**config.mk**
```make
export PLATFORM = asap7
export DESIGN_NAME = ika_noise_mc
export DESIGN_NICKNAME = d
export VERILOG_FILES = /design/src/rtl/ika_noise_mc.sv
export SDC_FILE = /design/constraint.sdc
export NUM_CORES = 1
export LEC_CHECK = 0
export ABC_AREA = 1
export ABC_CLOCK_PERIOD_IN_PS = 1230
export BUFFER_PORTS_ARGS = -buffer_cell BUFx2_ASAP7_75t_R
export CAP_MARGIN = 30
export CORE_ASPECT_RATIO = 0.8
export CORE_UTILIZATION = 29
export CORNER = TC
export CTS_CLUSTER_SIZE = 20
export DETAILED_ROUTE_END_ITERATION = 6
export GPL_ROUTABILITY_DRIVEN = 0
export SLEW_MARGIN = 20
export SYNTH_ARGS = -nofsm -noshare
export SYNTH_HDL_FRONTEND = slang
export SYNTH_SLANG_ARGS = --single-unit
```
**constraint.sdc**
```tcl
# times in ps, capacitances in fF
create_clock -name i_EMUCLK -period 1230 [get_ports i_EMUCLK]
set_clock_uncertainty 5 [all_clocks]
set_input_delay 246 -clock i_EMUCLK [delete_from_list [all_inputs] [get_ports i_EMUCLK]]
set_output_delay 246 -clock i_EMUCLK [all_outputs]
set_load 1 [all_outputs]
```
**src/rtl/ika_noise_mc.sv**
```systemverilog
// Multi-channel noise generator: per-channel divider, right-shift LFSR,
// formatted signed samples for the operator accumulator, serial LFO tap.
module ika_noise_mc #(
    parameter int                  NUM_CH    = 4,
    parameter int                  LFSR_W    = 16,
    parameter int                  FREQ_W    = 5,
    parameter int                  TAP_WHITE = 2,
    parameter int                  TAP_SHORT = 1,
    parameter int                  PAR_W     = 9,
    parameter logic [LFSR_W-1:0]   SEED      = LFSR_W'(1),
    localparam int                 OUT_W     = PAR_W + 5
) (
    input  logic                       i_EMUCLK,
    input  logic                       i_MRST,
    input  logic                       i_CEN_n,
    input  logic                       i_TICK,
    input  logic [NUM_CH-1:0]          i_EN,
    input  logic [NUM_CH-1:0]          i_MODE,
    input  logic [NUM_CH*FREQ_W-1:0]   i_NFRQ,
    input  logic [NUM_CH-1:0]          i_RESEED,
    input  logic [NUM_CH-1:0]          i_ATTEN_MAX,
    output logic [NUM_CH*OUT_W-1:0]    o_NOISE,
    output logic [NUM_CH-1:0]          o_STEP,
    output logic                       o_LFO_NOISE
);

    for (genvar c = 0; c < NUM_CH; c++) begin : g_ch
        logic [LFSR_W-1:0] q;
        logic [FREQ_W-1:0] cnt;
        logic [OUT_W-1:0]  sample_r;
        logic              step_r;

        logic [LFSR_W-1:0] seed;
        logic [FREQ_W-1:0] frq;
        logic              hit;
        logic              step;
        logic              tap;
        logic              fb;
        logic              s;
        logic [PAR_W-1:0]  p;
        logic [OUT_W-1:0]  sample;

        assign seed = SEED + LFSR_W'(c);
        assign frq  = i_NFRQ[c*FREQ_W +: FREQ_W];
        assign hit  = i_TICK && (cnt == ~frq);
        assign step = i_EN[c] && !i_RESEED[c] && hit;

        // all-zero state would lock up, so feed a one back in
        assign tap = i_MODE[c] ? q[TAP_SHORT] : q[TAP_WHITE];
        assign fb  = (q == '0) ? 1'b1 : (q[0] ^ tap);

        assign s = q[0];
        assign p = q[PAR_W:1] ^ {PAR_W{s}};

        always_comb begin
            sample = '0;
            if (i_EN[c] && !i_ATTEN_MAX[c])
                sample = {s, s, p, s, s, s};
        end

        always_ff @(posedge i_EMUCLK or posedge i_MRST) begin
            if (i_MRST) begin
                q        <= seed;
                cnt      <= '0;
                sample_r <= '0;
                step_r   <= 1'b0;
            end else if (!i_CEN_n) begin
                if (!i_EN[c] || i_RESEED[c])
                    cnt <= '0;
                else if (hit)
                    cnt <= '0;
                else if (i_TICK)
                    cnt <= cnt + 1'b1;

                if (i_RESEED[c])
                    q <= seed;
                else if (step)
                    q <= {fb, q[LFSR_W-1:1]};

                sample_r <= sample;
                step_r   <= step;
            end
        end

        assign o_NOISE[c*OUT_W +: OUT_W] = sample_r;
        assign o_STEP[c]                 = step_r;
    end

    assign o_LFO_NOISE = g_ch[0].q[1];

endmodule

```
==> results of run 1 <==
## layout by cell type, fill, tap and decap left out, types with 6 or more instances in the layout
cell type	n
INVx1	130
DFFASRHQNx1	128
TIEHIx1	128
NOR2x1	117
BUFx2	100
OAI21x1	75
XOR2x2	59
NAND2x1	49
AO22x1	39
NAND2x2	20
BUFx16f	16
XNOR2x2	14
AND4x1	14
NOR2x2	10
XOR2x1	10
AND2x2	8
INVx4	6
INVx2	6
AO31x2	6
XNOR2x1	6
## through the flow
step,hold WS [ps],power [W],cell area [µm²],util (%),instances
after global routing,56.34,0.0003236,135.0,34.65,1119
after global placement,54.66,0.0001422,127.2,32.67,1087
after CTS,55.11,0.0003158,135.0,34.65,1119
after floorplan,52.31,0.0001337,120.6,-,905
after detailed placement,55.42,0.0001427,127.2,32.67,1087
final,54.77,0.0003125,135.0,34.65,1119
## synth_stat cells, drive strengths merged
library cell | count | area [µm²]
OAI21 | 75 | 8.748
AO31 | 6 | 1.400
OR3 | 4 | 0.3499
OA21 | 4 | 0.4082
AO21 | 4 | 0.3791
AO32 | 1 | 0.1166
AO22 | 39 | 5.118
NOR3 | 4 | 0.9040
XNOR2 | 20 | 3.295
TIEHI | 1 | 0.04374
AND3 | 4 | 0.3499
NAND3 | 8 | 1.808
BUF | 49 | 4.549
DFFASRHQN | 128 | 48.52
AOI21 | 4 | 0.4666
AND4 | 14 | 1.429
NOR2 | 127 | 11.69
AND2 | 8 | 0.6998
INV | 140 | 6.328
NAND2 | 69 | 7.203
XOR2 | 69 | 11.21
## power by group through the flow
stage               clock (W)  sequential [W]  combinational, W
floorplan                   0       0.0000872         0.0000465
global route         0.000179       0.0000870         0.0000572
global placement            0       0.0000881         0.0000541
detailed placement          0       0.0000882         0.0000545
CTS                  0.000175       0.0000866         0.0000546
finish               0.000172       0.0000865         0.0000540
## routing by layer
metal	global-route usage [%]	up-vias	share of wire (%)	routed length, µm
M3	10.20	229	46	937
M6	0	0	0	0
M7	0	-	0	0
M2	12.81	3798	44	889
M1	-	2622	-	-
M4	1.704	80	5.5	111
M5	2.014	0	4.6	93
## area by class of cell
type                    instances  area [µm²]
inverters                     140       6.371
clock buffers                  20       5.919
repair buffers                101       7.377
flip-flops and latches        128       48.52
fillers                      1825       254.6
well taps                     130       3.791
clock inverters                12       1.793
multi-input cells             460       55.58
tie cells                     128       5.599
## critical path, cell delays in order
cell     delay [ps]
BUFx2            77
INVx4            41
NAND2x1         114
OAI21x1          33
NOR2x1           15
## state kept, by name, summed over array words and instances, names as in the netlist
name	cells
g_ch.q	64
g_ch.cnt	20
g_ch.sample_r	40
g_ch.step_r	4
## worst paths after layout
check                          startpoint              to  slack [ps]  depth (start not counted)
max reg2reg                g_ch[2].cnt[3]    g_ch[2].q[1]         919                          6
min in group asynchronous          i_MRST  g_ch[1].cnt[3]         196                          2
min reg2reg                 g_ch[2].q[12]   g_ch[2].q[12]          55                          1
max in group asynchronous          i_MRST    g_ch[2].q[0]         809                          3
min                         g_ch[2].q[12]   g_ch[2].q[12]          55                          1
max                               i_CEN_n   g_ch[3].q[12]         735                          5
## kinds of logic after synthesis
logic type | count (synthesis) | synth area share (%)
AND/OR/NAND/NOR | 238 | 21.24
buffers and inverters | 189 | 9.456
AO/OA/AOI/OAI | 133 | 14.46
flip-flops | 128 | 42.19
XOR/XNOR | 89 | 12.61
other | 1 | 0.03803
==> summary.txt, run 1 <==
Synthesis
  • Synth warn: 1
  • Post-Syn Instances: 778
  • Syn avg cell area: 0.1478 µm²
  • Mapped cell area: roughly 120 µm²
  • Sequential share of the synthesized area: 42.19%
  • Synth cell types: 35
  • Synth Register Bits: 128

Die
  • Rows: 65
  • Die ar.: around 480 µm²
  • Die Ht: 19.81 µm
  • I/O pins: 101
  • Die W: around 24 µm
  • Starting Density: 29.53%
  • Core Area: 389.5 µm²

Drt
  • TritonRoute pass-1 iters: 4
  • DRT iter0 DRCs: 105
  • Routed vias/inst: 6.013
  • Routed WL: 2032 µm
  • Routed length per placed instance: approximately 1.8 µm
  • DRC Markers: 0
  • Via count: 6729
  • ANT nets after route: 0

Timing
  • Worst Tran Pin Value: 218.7 ps
  • Final hold vios: 0
  • Slew HR: a little under a third
  • RSZ-0062 raised after global routing: false
  • Final setup vio count: 0
  • Final critical-path required period: 495.2 ps
  • Final WS setup: 734.8 ps
  • Period utilization: 40.26%
  • Setup TNS: 0 ps
  • Max-slew violation total from the final report: 0
  • F_max: 2.020 GHz

GRT
  • Global-route wire length before repair: 3267 µm
  • Pin count of the biggest net entering global routing: just under 70
  • Grt ovf: 0
  • Global Route Usage Sum: 5.428%
  • Vias in the first global route: approximately 6.4k

Pwr
  • Part of the power in combinational logic: 17.3%
  • Peak VDD IR: 1137 µV
  • Power per cell area: about 2300 nW/µm²
  • NetSw: 0.0001011 W
  • Sw Share: around a third
  • Leak: 99.26 nW
  • P_int: 0.0002113 W
  • Share of power burned in registers: between 20% and 30%
  • Clock Power Share: between 50% and 60%

Status
  • Outcome: finished clean

Worst setup path
  • Crit Path Category: in2reg
  • WP data required: 1276 ps
  • CP startpoint kind: input port
  • Critical path endpoint category: flop
  • WP data arrival: 541 ps
  • CP Max Fanout: 51

Finish
  • Fraction of layout cells with a size suffix above 1: roughly 28%
  • # diodes: 0
  • Area growth, synth to finish: 17.33%
  • Final nets: 1016

Flow run
  • Max cap viols: 0

CTS
  • Latest clock arrival within the worst-skew pair: 80 ps
  • Post-CTS sizing: 0
  • Clock Root Buffer: BUFx8
  • Post-CTS setup buffers: 0
  • H-tree lvl count: 4
  • Clk slew on worst S/H paths: around 12 ps
  • Hold_buf cts: 0
  • Clock sinks: ~130
  • CTS tree: done
  • Clock Path Buffers: 2
  • Num CTS Buffers: 17

Min path
  • Hold Path Class: reg2reg

Placement
  • Post-Place Worst Slack: 650.2 ps
  • Port-buffer cells: 100
  • HPWL after DPL: about 1500 µm
Note: power is estimated with default switching activity, not from simulation.
==> run 2: changes to the inputs <==
- ABC_AREA: 1 -> 0
- ABC_CLOCK_PERIOD_IN_PS: 1230 -> 478
- clock period: 1230 -> 478 ps (I/O delays scaled with it)
==> run 2 against run 1 <==
Clock power increased by 88%. Combinational power increased by 85%. First-iteration DRC count increased by 77%. Setup slack got worse by 620 ps. Highest routed layer unchanged.
==> summary.txt, run 2 <==
Worst setup path
  • Reg2reg end: g_ch[0].q[0] (was g_ch[2].q[1])
  • R2r setup slk: 114 ps (was 919 ps)
  • CP delay by family, top: simple AND/OR/NAND/NOR gates (unchanged)
  • Worst r2r src: g_ch[0].cnt[0] (was g_ch[2].cnt[3])
  • Critical path, cell by cell: INVx1 -> AO222x2 -> OR4x1 -> NOR2x2 -> OA21x2 (was BUFx2 -> INVx4 -> NAND2x1 -> OAI21x1 -> NOR2x1)
  • R2R depth: 5 (was 6)
  • WP data arrival: 424 ps (was 541 ps)
  • CP startpoint kind: flop (was input port)
  • WP data required: 537 ps (was 1276 ps)
  • Critical path endpoint category: flop (unchanged)
  • Crit Path Category: reg2reg (was in2reg)
  • Crit path buf inv count: 1 (was 2)
  • Slowest-stage cell, CP: OR4x1 (was NAND2x1)
  • CP Max Fanout: 18 (was 51)
  • Slowest stage delay, CP: 87 ps (was 114 ps)

Die
  • Die Ht: 18.68 µm (was 19.81 µm)
  • Die ar.: 426.8 µm² (was 480.8 µm²)
  • Starting Density: 29.46% (was 29.53%)
  • Rows: 61 (was 65)
  • Die W: 22.85 µm (was 24.27 µm)
  • I/O pins: 101 (unchanged)
  • Core Area: 342.4 µm² (was 389.5 µm²)

Synthesis
  • Synth Register Bits: 128 (unchanged)
  • Async set or reset register ratio after synthesis: 100.0% (unchanged)
  • Area share of the largest cell type after synthesis: 48.11% (was 42.19%)
  • Mapped cell area: 100.9 µm² (was 115.0 µm²)
  • Main flop type after synthesis: DFFASRHQNx1 (unchanged)
  • Post-Syn Instances: 650 (was 778)
  • Syn avg cell area: 0.1552 µm² (was 0.1478 µm²)
  • Synth cell types: 40 (was 35)
  • Sequential share of the synthesized area: 48.11% (was 42.19%)
  • Area leader, netlist: DFFASRHQNx1 (unchanged)
  • Most frequent cells after synthesis: 128 x DFFASRHQNx1, 110 x INVx1, 43 x BUFx2, 43 x XOR2x2, 41 x AO22x1 (was 131 x INVx1, 128 x DFFASRHQNx1, 117 x NOR2x1)
  • Synth warn: 1 (unchanged)
  • Most frequent cell after synthesis: DFFASRHQNx1 (was INVx1)
  • Synth area leaders: DFFASRHQNx1 48%, XOR2x2 6.8%, AO22x1 5.3% (was DFFASRHQNx1 42%, NOR2x1 8.9%, XOR2x2 8.2%)

CTS
  • Clock Path Buffers: 2 (unchanged)
  • Post-CTS sizing: 0 (unchanged)
  • H-tree lvl count: 4 (unchanged)
  • Clock Root Buffer: BUFx4 (was BUFx8)
  • Latest clock arrival within the worst-skew pair: 85 ps (was 80 ps)
  • Hold_buf cts: 0 (unchanged)
  • Num CTS Buffers: 17 (unchanged)
  • Clock sinks: 128 (unchanged)
  • Clk slew on worst S/H paths: 16 ps (was 12 ps)
  • Post-CTS setup buffers: 0 (unchanged)
  • CTS tree: done (unchanged)

Timing
  • Final critical-path required period: 364.1 ps
  • Setup TNS: 0 ps (unchanged)
  • Final setup vio count: 0 (unchanged)
  • Worst Tran Pin Value: 189.5 ps (was 218.7 ps)
  • F_max: 2.746 GHz
  • Max-slew violation total from the final report: 0 (unchanged)
  • Final hold vios: 0 (unchanged)
  • Period utilization: 76.18%
  • RSZ-0062 raised after global routing: false (unchanged)
  • Slew HR: 40.78% (was 31.67%)

Pwr
  • Clock Power Share: 50.3% (was 55.0%)
  • Leak: 85.41 nW (was 99.26 nW)
  • Share of power burned in registers: 34.1% (was 27.7%)
  • Part of the power in combinational logic: 15.6% (was 17.3%)
  • P_int: 0.0004523 W (was 0.0002113 W)
  • Power per cell area: 5444 nW/µm² (was 2316 nW/µm²)
  • NetSw: 0.0001915 W (was 0.0001011 W)
  • Sw Share: 29.75% (was 32.36%)
  • Peak VDD IR: 2236 µV (was 1137 µV)

Finish
  • Largest regs: g_ch.q x64, g_ch.sample_r x40, g_ch.cnt x20 (unchanged)
  • Final nets: 887 (was 1016)
  • # diodes: 0 (unchanged)
  • Post-route insts no fill: 979 (was 1119)
  • Area growth, synth to finish: 17.26% (was 17.33%)
  • Most frequent cells in the layout: 128 x DFFASRHQNx1, 128 x TIEHIx1, 109 x INVx1, 104 x BUFx2, 43 x XOR2x2 (was 130 x INVx1, 128 x DFFASRHQNx1, 128 x TIEHIx1, 117 x NOR2x1, 100 x BUFx2)
  • Max reg flops: 64 (unchanged)
  • Fraction of layout cells with a size suffix above 1: 33.49% (was 27.50%)
  • Largest Register: g_ch.q (unchanged)

Placement
  • Cell total after placement: 950 (was 1087)
  • HPWL after DPL: 1416 µm (was 1487 µm)
  • Port-buffer cells: 100 (unchanged)

Drt
  • Wl on M2: 899 µm (was 889 µm)
  • DRT iter0 DRCs: 186 (was 105)
  • DRC Markers: 0 (unchanged)
  • TritonRoute pass-1 iters: 3 (was 4)
  • WL M3: 887 µm (was 937 µm)
  • M4 wire len: 147 µm (was 111 µm)
  • Routed length per placed instance: 2.032 µm (was 1.816 µm)
  • Routed WL: 1989 µm (was 2032 µm)
  • Via count: 6700 (was 6729)
  • Routed vias/inst: 6.844 (was 6.013)
  • Uppermost layer routed: M5 (unchanged)
  • ANT nets after route: 0 (unchanged)

Min path
  • Hold Path Class: in2async (was reg2reg)

Status
  • Outcome: finished clean (unchanged)

GRT
  • Pin count of the biggest net entering global routing: 55 (was 69)
  • Vias in the first global route: 6083 (was 6426)
  • Global Route Usage Sum: 5.759% (was 5.428%)
  • Grt ovf: 0 (unchanged)
  • Global-route wire length before repair: 3160 µm (was 3267 µm)

Flow run
  • Max cap viols: 0 (unchanged)
## run 2: worst max-delay path by stage
stage / from / to / slack [ps] / cells after the start
final: g_ch[0].cnt[0] / g_ch[0].q[0] / 114 / 5
after global routing: g_ch[0].cnt[0] / g_ch[0].q[0] / 102 / 5
after CTS: g_ch[0].cnt[0] / g_ch[0].q[0] / 116 / 5
after detailed placement: i_NFRQ[4] / g_ch[0].q[0] / 92 / 6
after global placement: i_NFRQ[4] / g_ch[0].q[0] / 91 / 6
after floorplan: i_MRST / g_ch[0].q[0] / 129 / 1
## run 2: per-layer routing
layer	GRT usage (%)	vias up
M6	0	0
M7	0	-
M4	1.988	69
M2	14.69	3824
M5	1.536	0
M1	-	2471
M3	10.22	336
## run 2: stage by stage
step / hold slack, ps / total power [W] / util, % / worst slack [ps] / cell area, µm²
after floorplan: 53.60 / 0.0003045 / - / 129.4 / 106.4
after global placement: 55.62 / 0.0003247 / 33.11 / 90.98 / 113.4
after detailed placement: 56.60 / 0.0003252 / 33.11 / 92.35 / 113.4
after CTS: 40.09 / 0.0006493 / 34.54 / 116.0 / 118.3
after global routing: 38.68 / 0.0006661 / 34.54 / 102.5 / 118.3
final: 39.35 / 0.0006439 / 34.54 / 113.9 / 118.3
## run 2: final cells by class
class                      count  area [µm²]
fill                        1610       224.1
tap                          122       3.558
inverter                     112       4.957
clock inverter                 3      0.2479
tie                          128       5.599
sequential                   128       48.52
clock buffer                  26       4.651
timing repair buffer         110       8.223
multi-input combinational    350       42.52
## run 2: power groups by stage
stage	registers, W	logic [W]	clock network (W)
finish	0.000220	0.000100	0.000324
global route	0.000221	0.000107	0.000339
CTS	0.000220	0.000101	0.000328
detailed placement	0.000224	0.000101	0
global placement	0.000224	0.000100	0
floorplan	0.000222	0.0000821	0
## run 2: cells by family (layout without fill, tap and decap cells)
logic type / count (synthesis) / in the layout / share of synthesized area [%]
compound gates: 170 / 170 / 21.06
xor+xnor: 61 / 61 / 9.714
buf+inv: 171 / 251 / 9.699
flops: 128 / 128 / 48.11
other cells: 1 / 128 / 0.04337
simple gates: 119 / 119 / 11.38
==> run 3: changes to the inputs <==
- ABC_AREA: 0 -> 1
- ABC_CLOCK_PERIOD_IN_PS: 478 -> 300
- clock period: 478 -> 300 ps (I/O delays scaled with it)
==> run 3 against run 2 <==
Hold slack worse by 36 ps. Final area grew 16%. Fmax rose by 31%. Global-route usage is 0.19 points lower. Sequential power rose by 60%. Non-clock buffer count increased by 18. Critical path type unchanged. Largest cell class is now multi-input combinational cells.
==> summary.txt, run 3 (synthesized netlist as in run 1, its figures left out) <==
CTS
  • Clock Root Buffer: BUFx8 (was BUFx4)
  • H-tree lvl count: 4 (unchanged)
  • Post-CTS sizing: 0 (unchanged)
  • Clk slew on worst S/H paths: 13 ps (was 16 ps)
  • Latest clock arrival within the worst-skew pair: 80 ps (was 85 ps)
  • Post-CTS setup buffers: 0 (unchanged)
  • Clock Path Buffers: 2 (unchanged)
  • CTS tree: done (unchanged)
  • Num CTS Buffers: 17 (unchanged)
  • Hold_buf cts: 0 (unchanged)
  • Clock sinks: 128 (unchanged)

Drt
  • ANT nets after route: 0 (unchanged)
  • M4 wire len: 148 µm (was 147 µm)
  • Wl on M2: 914 µm (was 899 µm)
  • Routed WL: 2083 µm (was 1989 µm)
  • TritonRoute pass-1 iters: 4 (was 3)
  • DRC Markers: 0 (unchanged)
  • Routed length per placed instance: 1.818 µm (was 2.032 µm)
  • DRT iter0 DRCs: 93 (was 186)
  • WL M3: 945 µm (was 887 µm)
  • Via count: 6794 (was 6700)
  • Routed vias/inst: 5.928 (was 6.844)

Finish
  • Post-route insts no fill: 1146 (was 979)
  • Area growth, synth to finish: 19.77% (was 17.26%)
  • Largest regs: g_ch.q x64, g_ch.sample_r x40, g_ch.cnt x20 (unchanged)
  • Max reg flops: 64 (unchanged)
  • # diodes: 0 (unchanged)
  • Filler Cells Inserted: 1820 (was 1610)
  • Largest Register: g_ch.q (unchanged)
  • Most frequent cells in the layout: 130 x INVx1, 128 x DFFASRHQNx1, 128 x TIEHIx1, 117 x NOR2x1, 100 x BUFx2 (was 128 x DFFASRHQNx1, 128 x TIEHIx1, 109 x INVx1, 104 x BUFx2, 43 x XOR2x2)
  • Most common cell after layout, fill and taps aside: INVx1
  • Fraction of layout cells with a size suffix above 1: 29.43% (was 33.49%)
  • Final nets: 1043 (was 887)

Worst setup path
  • Crit Path Category: reg2reg (unchanged)
  • Most frequent CP cell: NOR2x1
  • Slowest-stage cell, CP: DFFASRHQNx1 (was OR4x1)
  • WP data arrival: 331 ps (was 424 ps)
  • Setup crit start: g_ch[1].cnt[3] (was g_ch[0].cnt[0])
  • CP Max Fanout: 16 (was 18)
  • Crit path buf inv count: 0 (was 1)
  • Worst r2r src: g_ch[1].cnt[3] (was g_ch[0].cnt[0])
  • Critical path, cell by cell: XNOR2x1 -> NAND2x1 -> NOR2x1 -> NAND3x2 -> NOR2x1 -> NOR2x1 (was INVx1 -> AO222x2 -> OR4x1 -> NOR2x2 -> OA21x2)
  • CP startpoint kind: flop (unchanged)
  • CP delay by family, top: simple AND/OR/NAND/NOR gates (unchanged)
  • WP data required: 352 ps (was 537 ps)
  • Critical path endpoint category: flop (unchanged)
  • Slowest stage delay, CP: 86 ps (was 87 ps)

Die
  • Die W: 24.27 µm (was 22.85 µm)
  • Starting Density: 29.53% (was 29.46%)
  • Rows: 65 (was 61)
  • Die Ht: 19.81 µm (was 18.68 µm)
  • Core Area: 389.5 µm² (was 342.4 µm²)
  • I/O pins: 101 (unchanged)
  • Die ar.: 480.8 µm² (was 426.8 µm²)

Timing
  • Max-slew violation total from the final report: 0 (unchanged)
  • Worst Tran Pin Value: 131.1 ps (was 189.5 ps)
  • Final critical-path required period: 278.5 ps (was 364.1 ps)
  • RSZ-0062 raised after global routing: false (unchanged)
  • Setup TNS: 0 ps (unchanged)
  • Slew HR: 59.02% (was 40.78%)
  • Period utilization: 92.84% (was 76.18%)
  • F_max: 3.591 GHz (was 2.746 GHz)
  • Final setup vio count: 0 (unchanged)
  • Final hold vios: 0 (unchanged)

Pwr
  • Leak: 104.5 nW (was 85.41 nW)
  • Peak VDD IR: 4348 µV (was 2236 µV)
  • Power per cell area: 9351 nW/µm² (was 5444 nW/µm²)

Placement
  • Cell total after placement: 1114 (was 950)
  • HPWL after DPL: 1599 µm (was 1416 µm)
  • Port-buffer cells: 100 (unchanged)

GRT
  • Global Route Usage Sum: 5.570% (was 5.759%)
  • Grt ovf: 0 (unchanged)
  • Global-route wire length before repair: 3343 µm (was 3160 µm)
  • Pin count of the biggest net entering global routing: 43 (was 55)
  • Vias in the first global route: 6504 (was 6083)

Flow run
  • Max cap viols: 0 (unchanged)

Min path
  • Hold Path Class: in2async (unchanged)

Status
  • Outcome: finished clean (unchanged)
-- run 3: layer usage --
metal | GRT usage (%) | share of wire (%)
M5 | 1.801 | 3.6
M4 | 2.084 | 7.1
M6 | 0 | 0
M2 | 13.53 | 44
M7 | 0 | 0
M3 | 10.07 | 45
-- run 3: per-stage QoR --
step | cell area (µm²) | hold slack, ps | total power [W] | utilization (%) | setup WS, ps
3_3_place_gp | 130.1 | 54.32 | 0.0005900 | 33.39 | 17.02
4_1_cts | 137.8 | 0.5450 | 0.001301 | 35.37 | 19.01
6_report | 137.8 | 2.947 | 0.001288 | 35.37 | 21.49
3_5_place_dp | 130.1 | 55.42 | 0.0005914 | 33.39 | 16.88
2_1_floorplan | 120.6 | 52.31 | 0.0005478 | - | 38.94
5_1_grt | 137.8 | 0.8303 | 0.001331 | 35.37 | 10.41
-- run 3: worst paths after layout --
kind	to	slack (ps)	depth (start not counted)
max in group asynchronous	g_ch[0].cnt[1]	201	3
setup / recovery	g_ch[1].q[11]	21	6
setup reg to reg	g_ch[1].q[11]	21	6
hold reg to reg	g_ch[2].q[10]	55	1
hold / removal	g_ch[1].q[15]	3	2
min in group i_EMUCLK	g_ch[0].q[0]	3	3
-- run 3: where the power goes --
part	leakage (nW)	internal [W]	total (W)	switching [W]
clock network	10.7	0.000437	0.000706	0.000269
registers	18.8	0.000333	0.000352	0.0000188
logic	74.9	0.0000991	0.000231	0.000131
total	104	0.000869	0.00129	0.000419
-- run 3: worst reg2reg max path, delay by kind of cell (launching register included) --
family / cells / stage delay [ps]
simple gates: 5 / 132
flops: 1 / 86
xor+xnor: 1 / 34
-- run 3: cell type report --
class,instances,area (µm²),share of cell area (%)
clock buffer,20,5.890,4.276
clock inverter,12,1.808,1.312
inverter,140,6.371,4.625
multi-input combinational,460,55.58,40.34
sequential,128,48.52,35.22
tap,130,3.791,2.752
tie,128,5.599,4.064
timing repair buffer,128,10.21,7.408
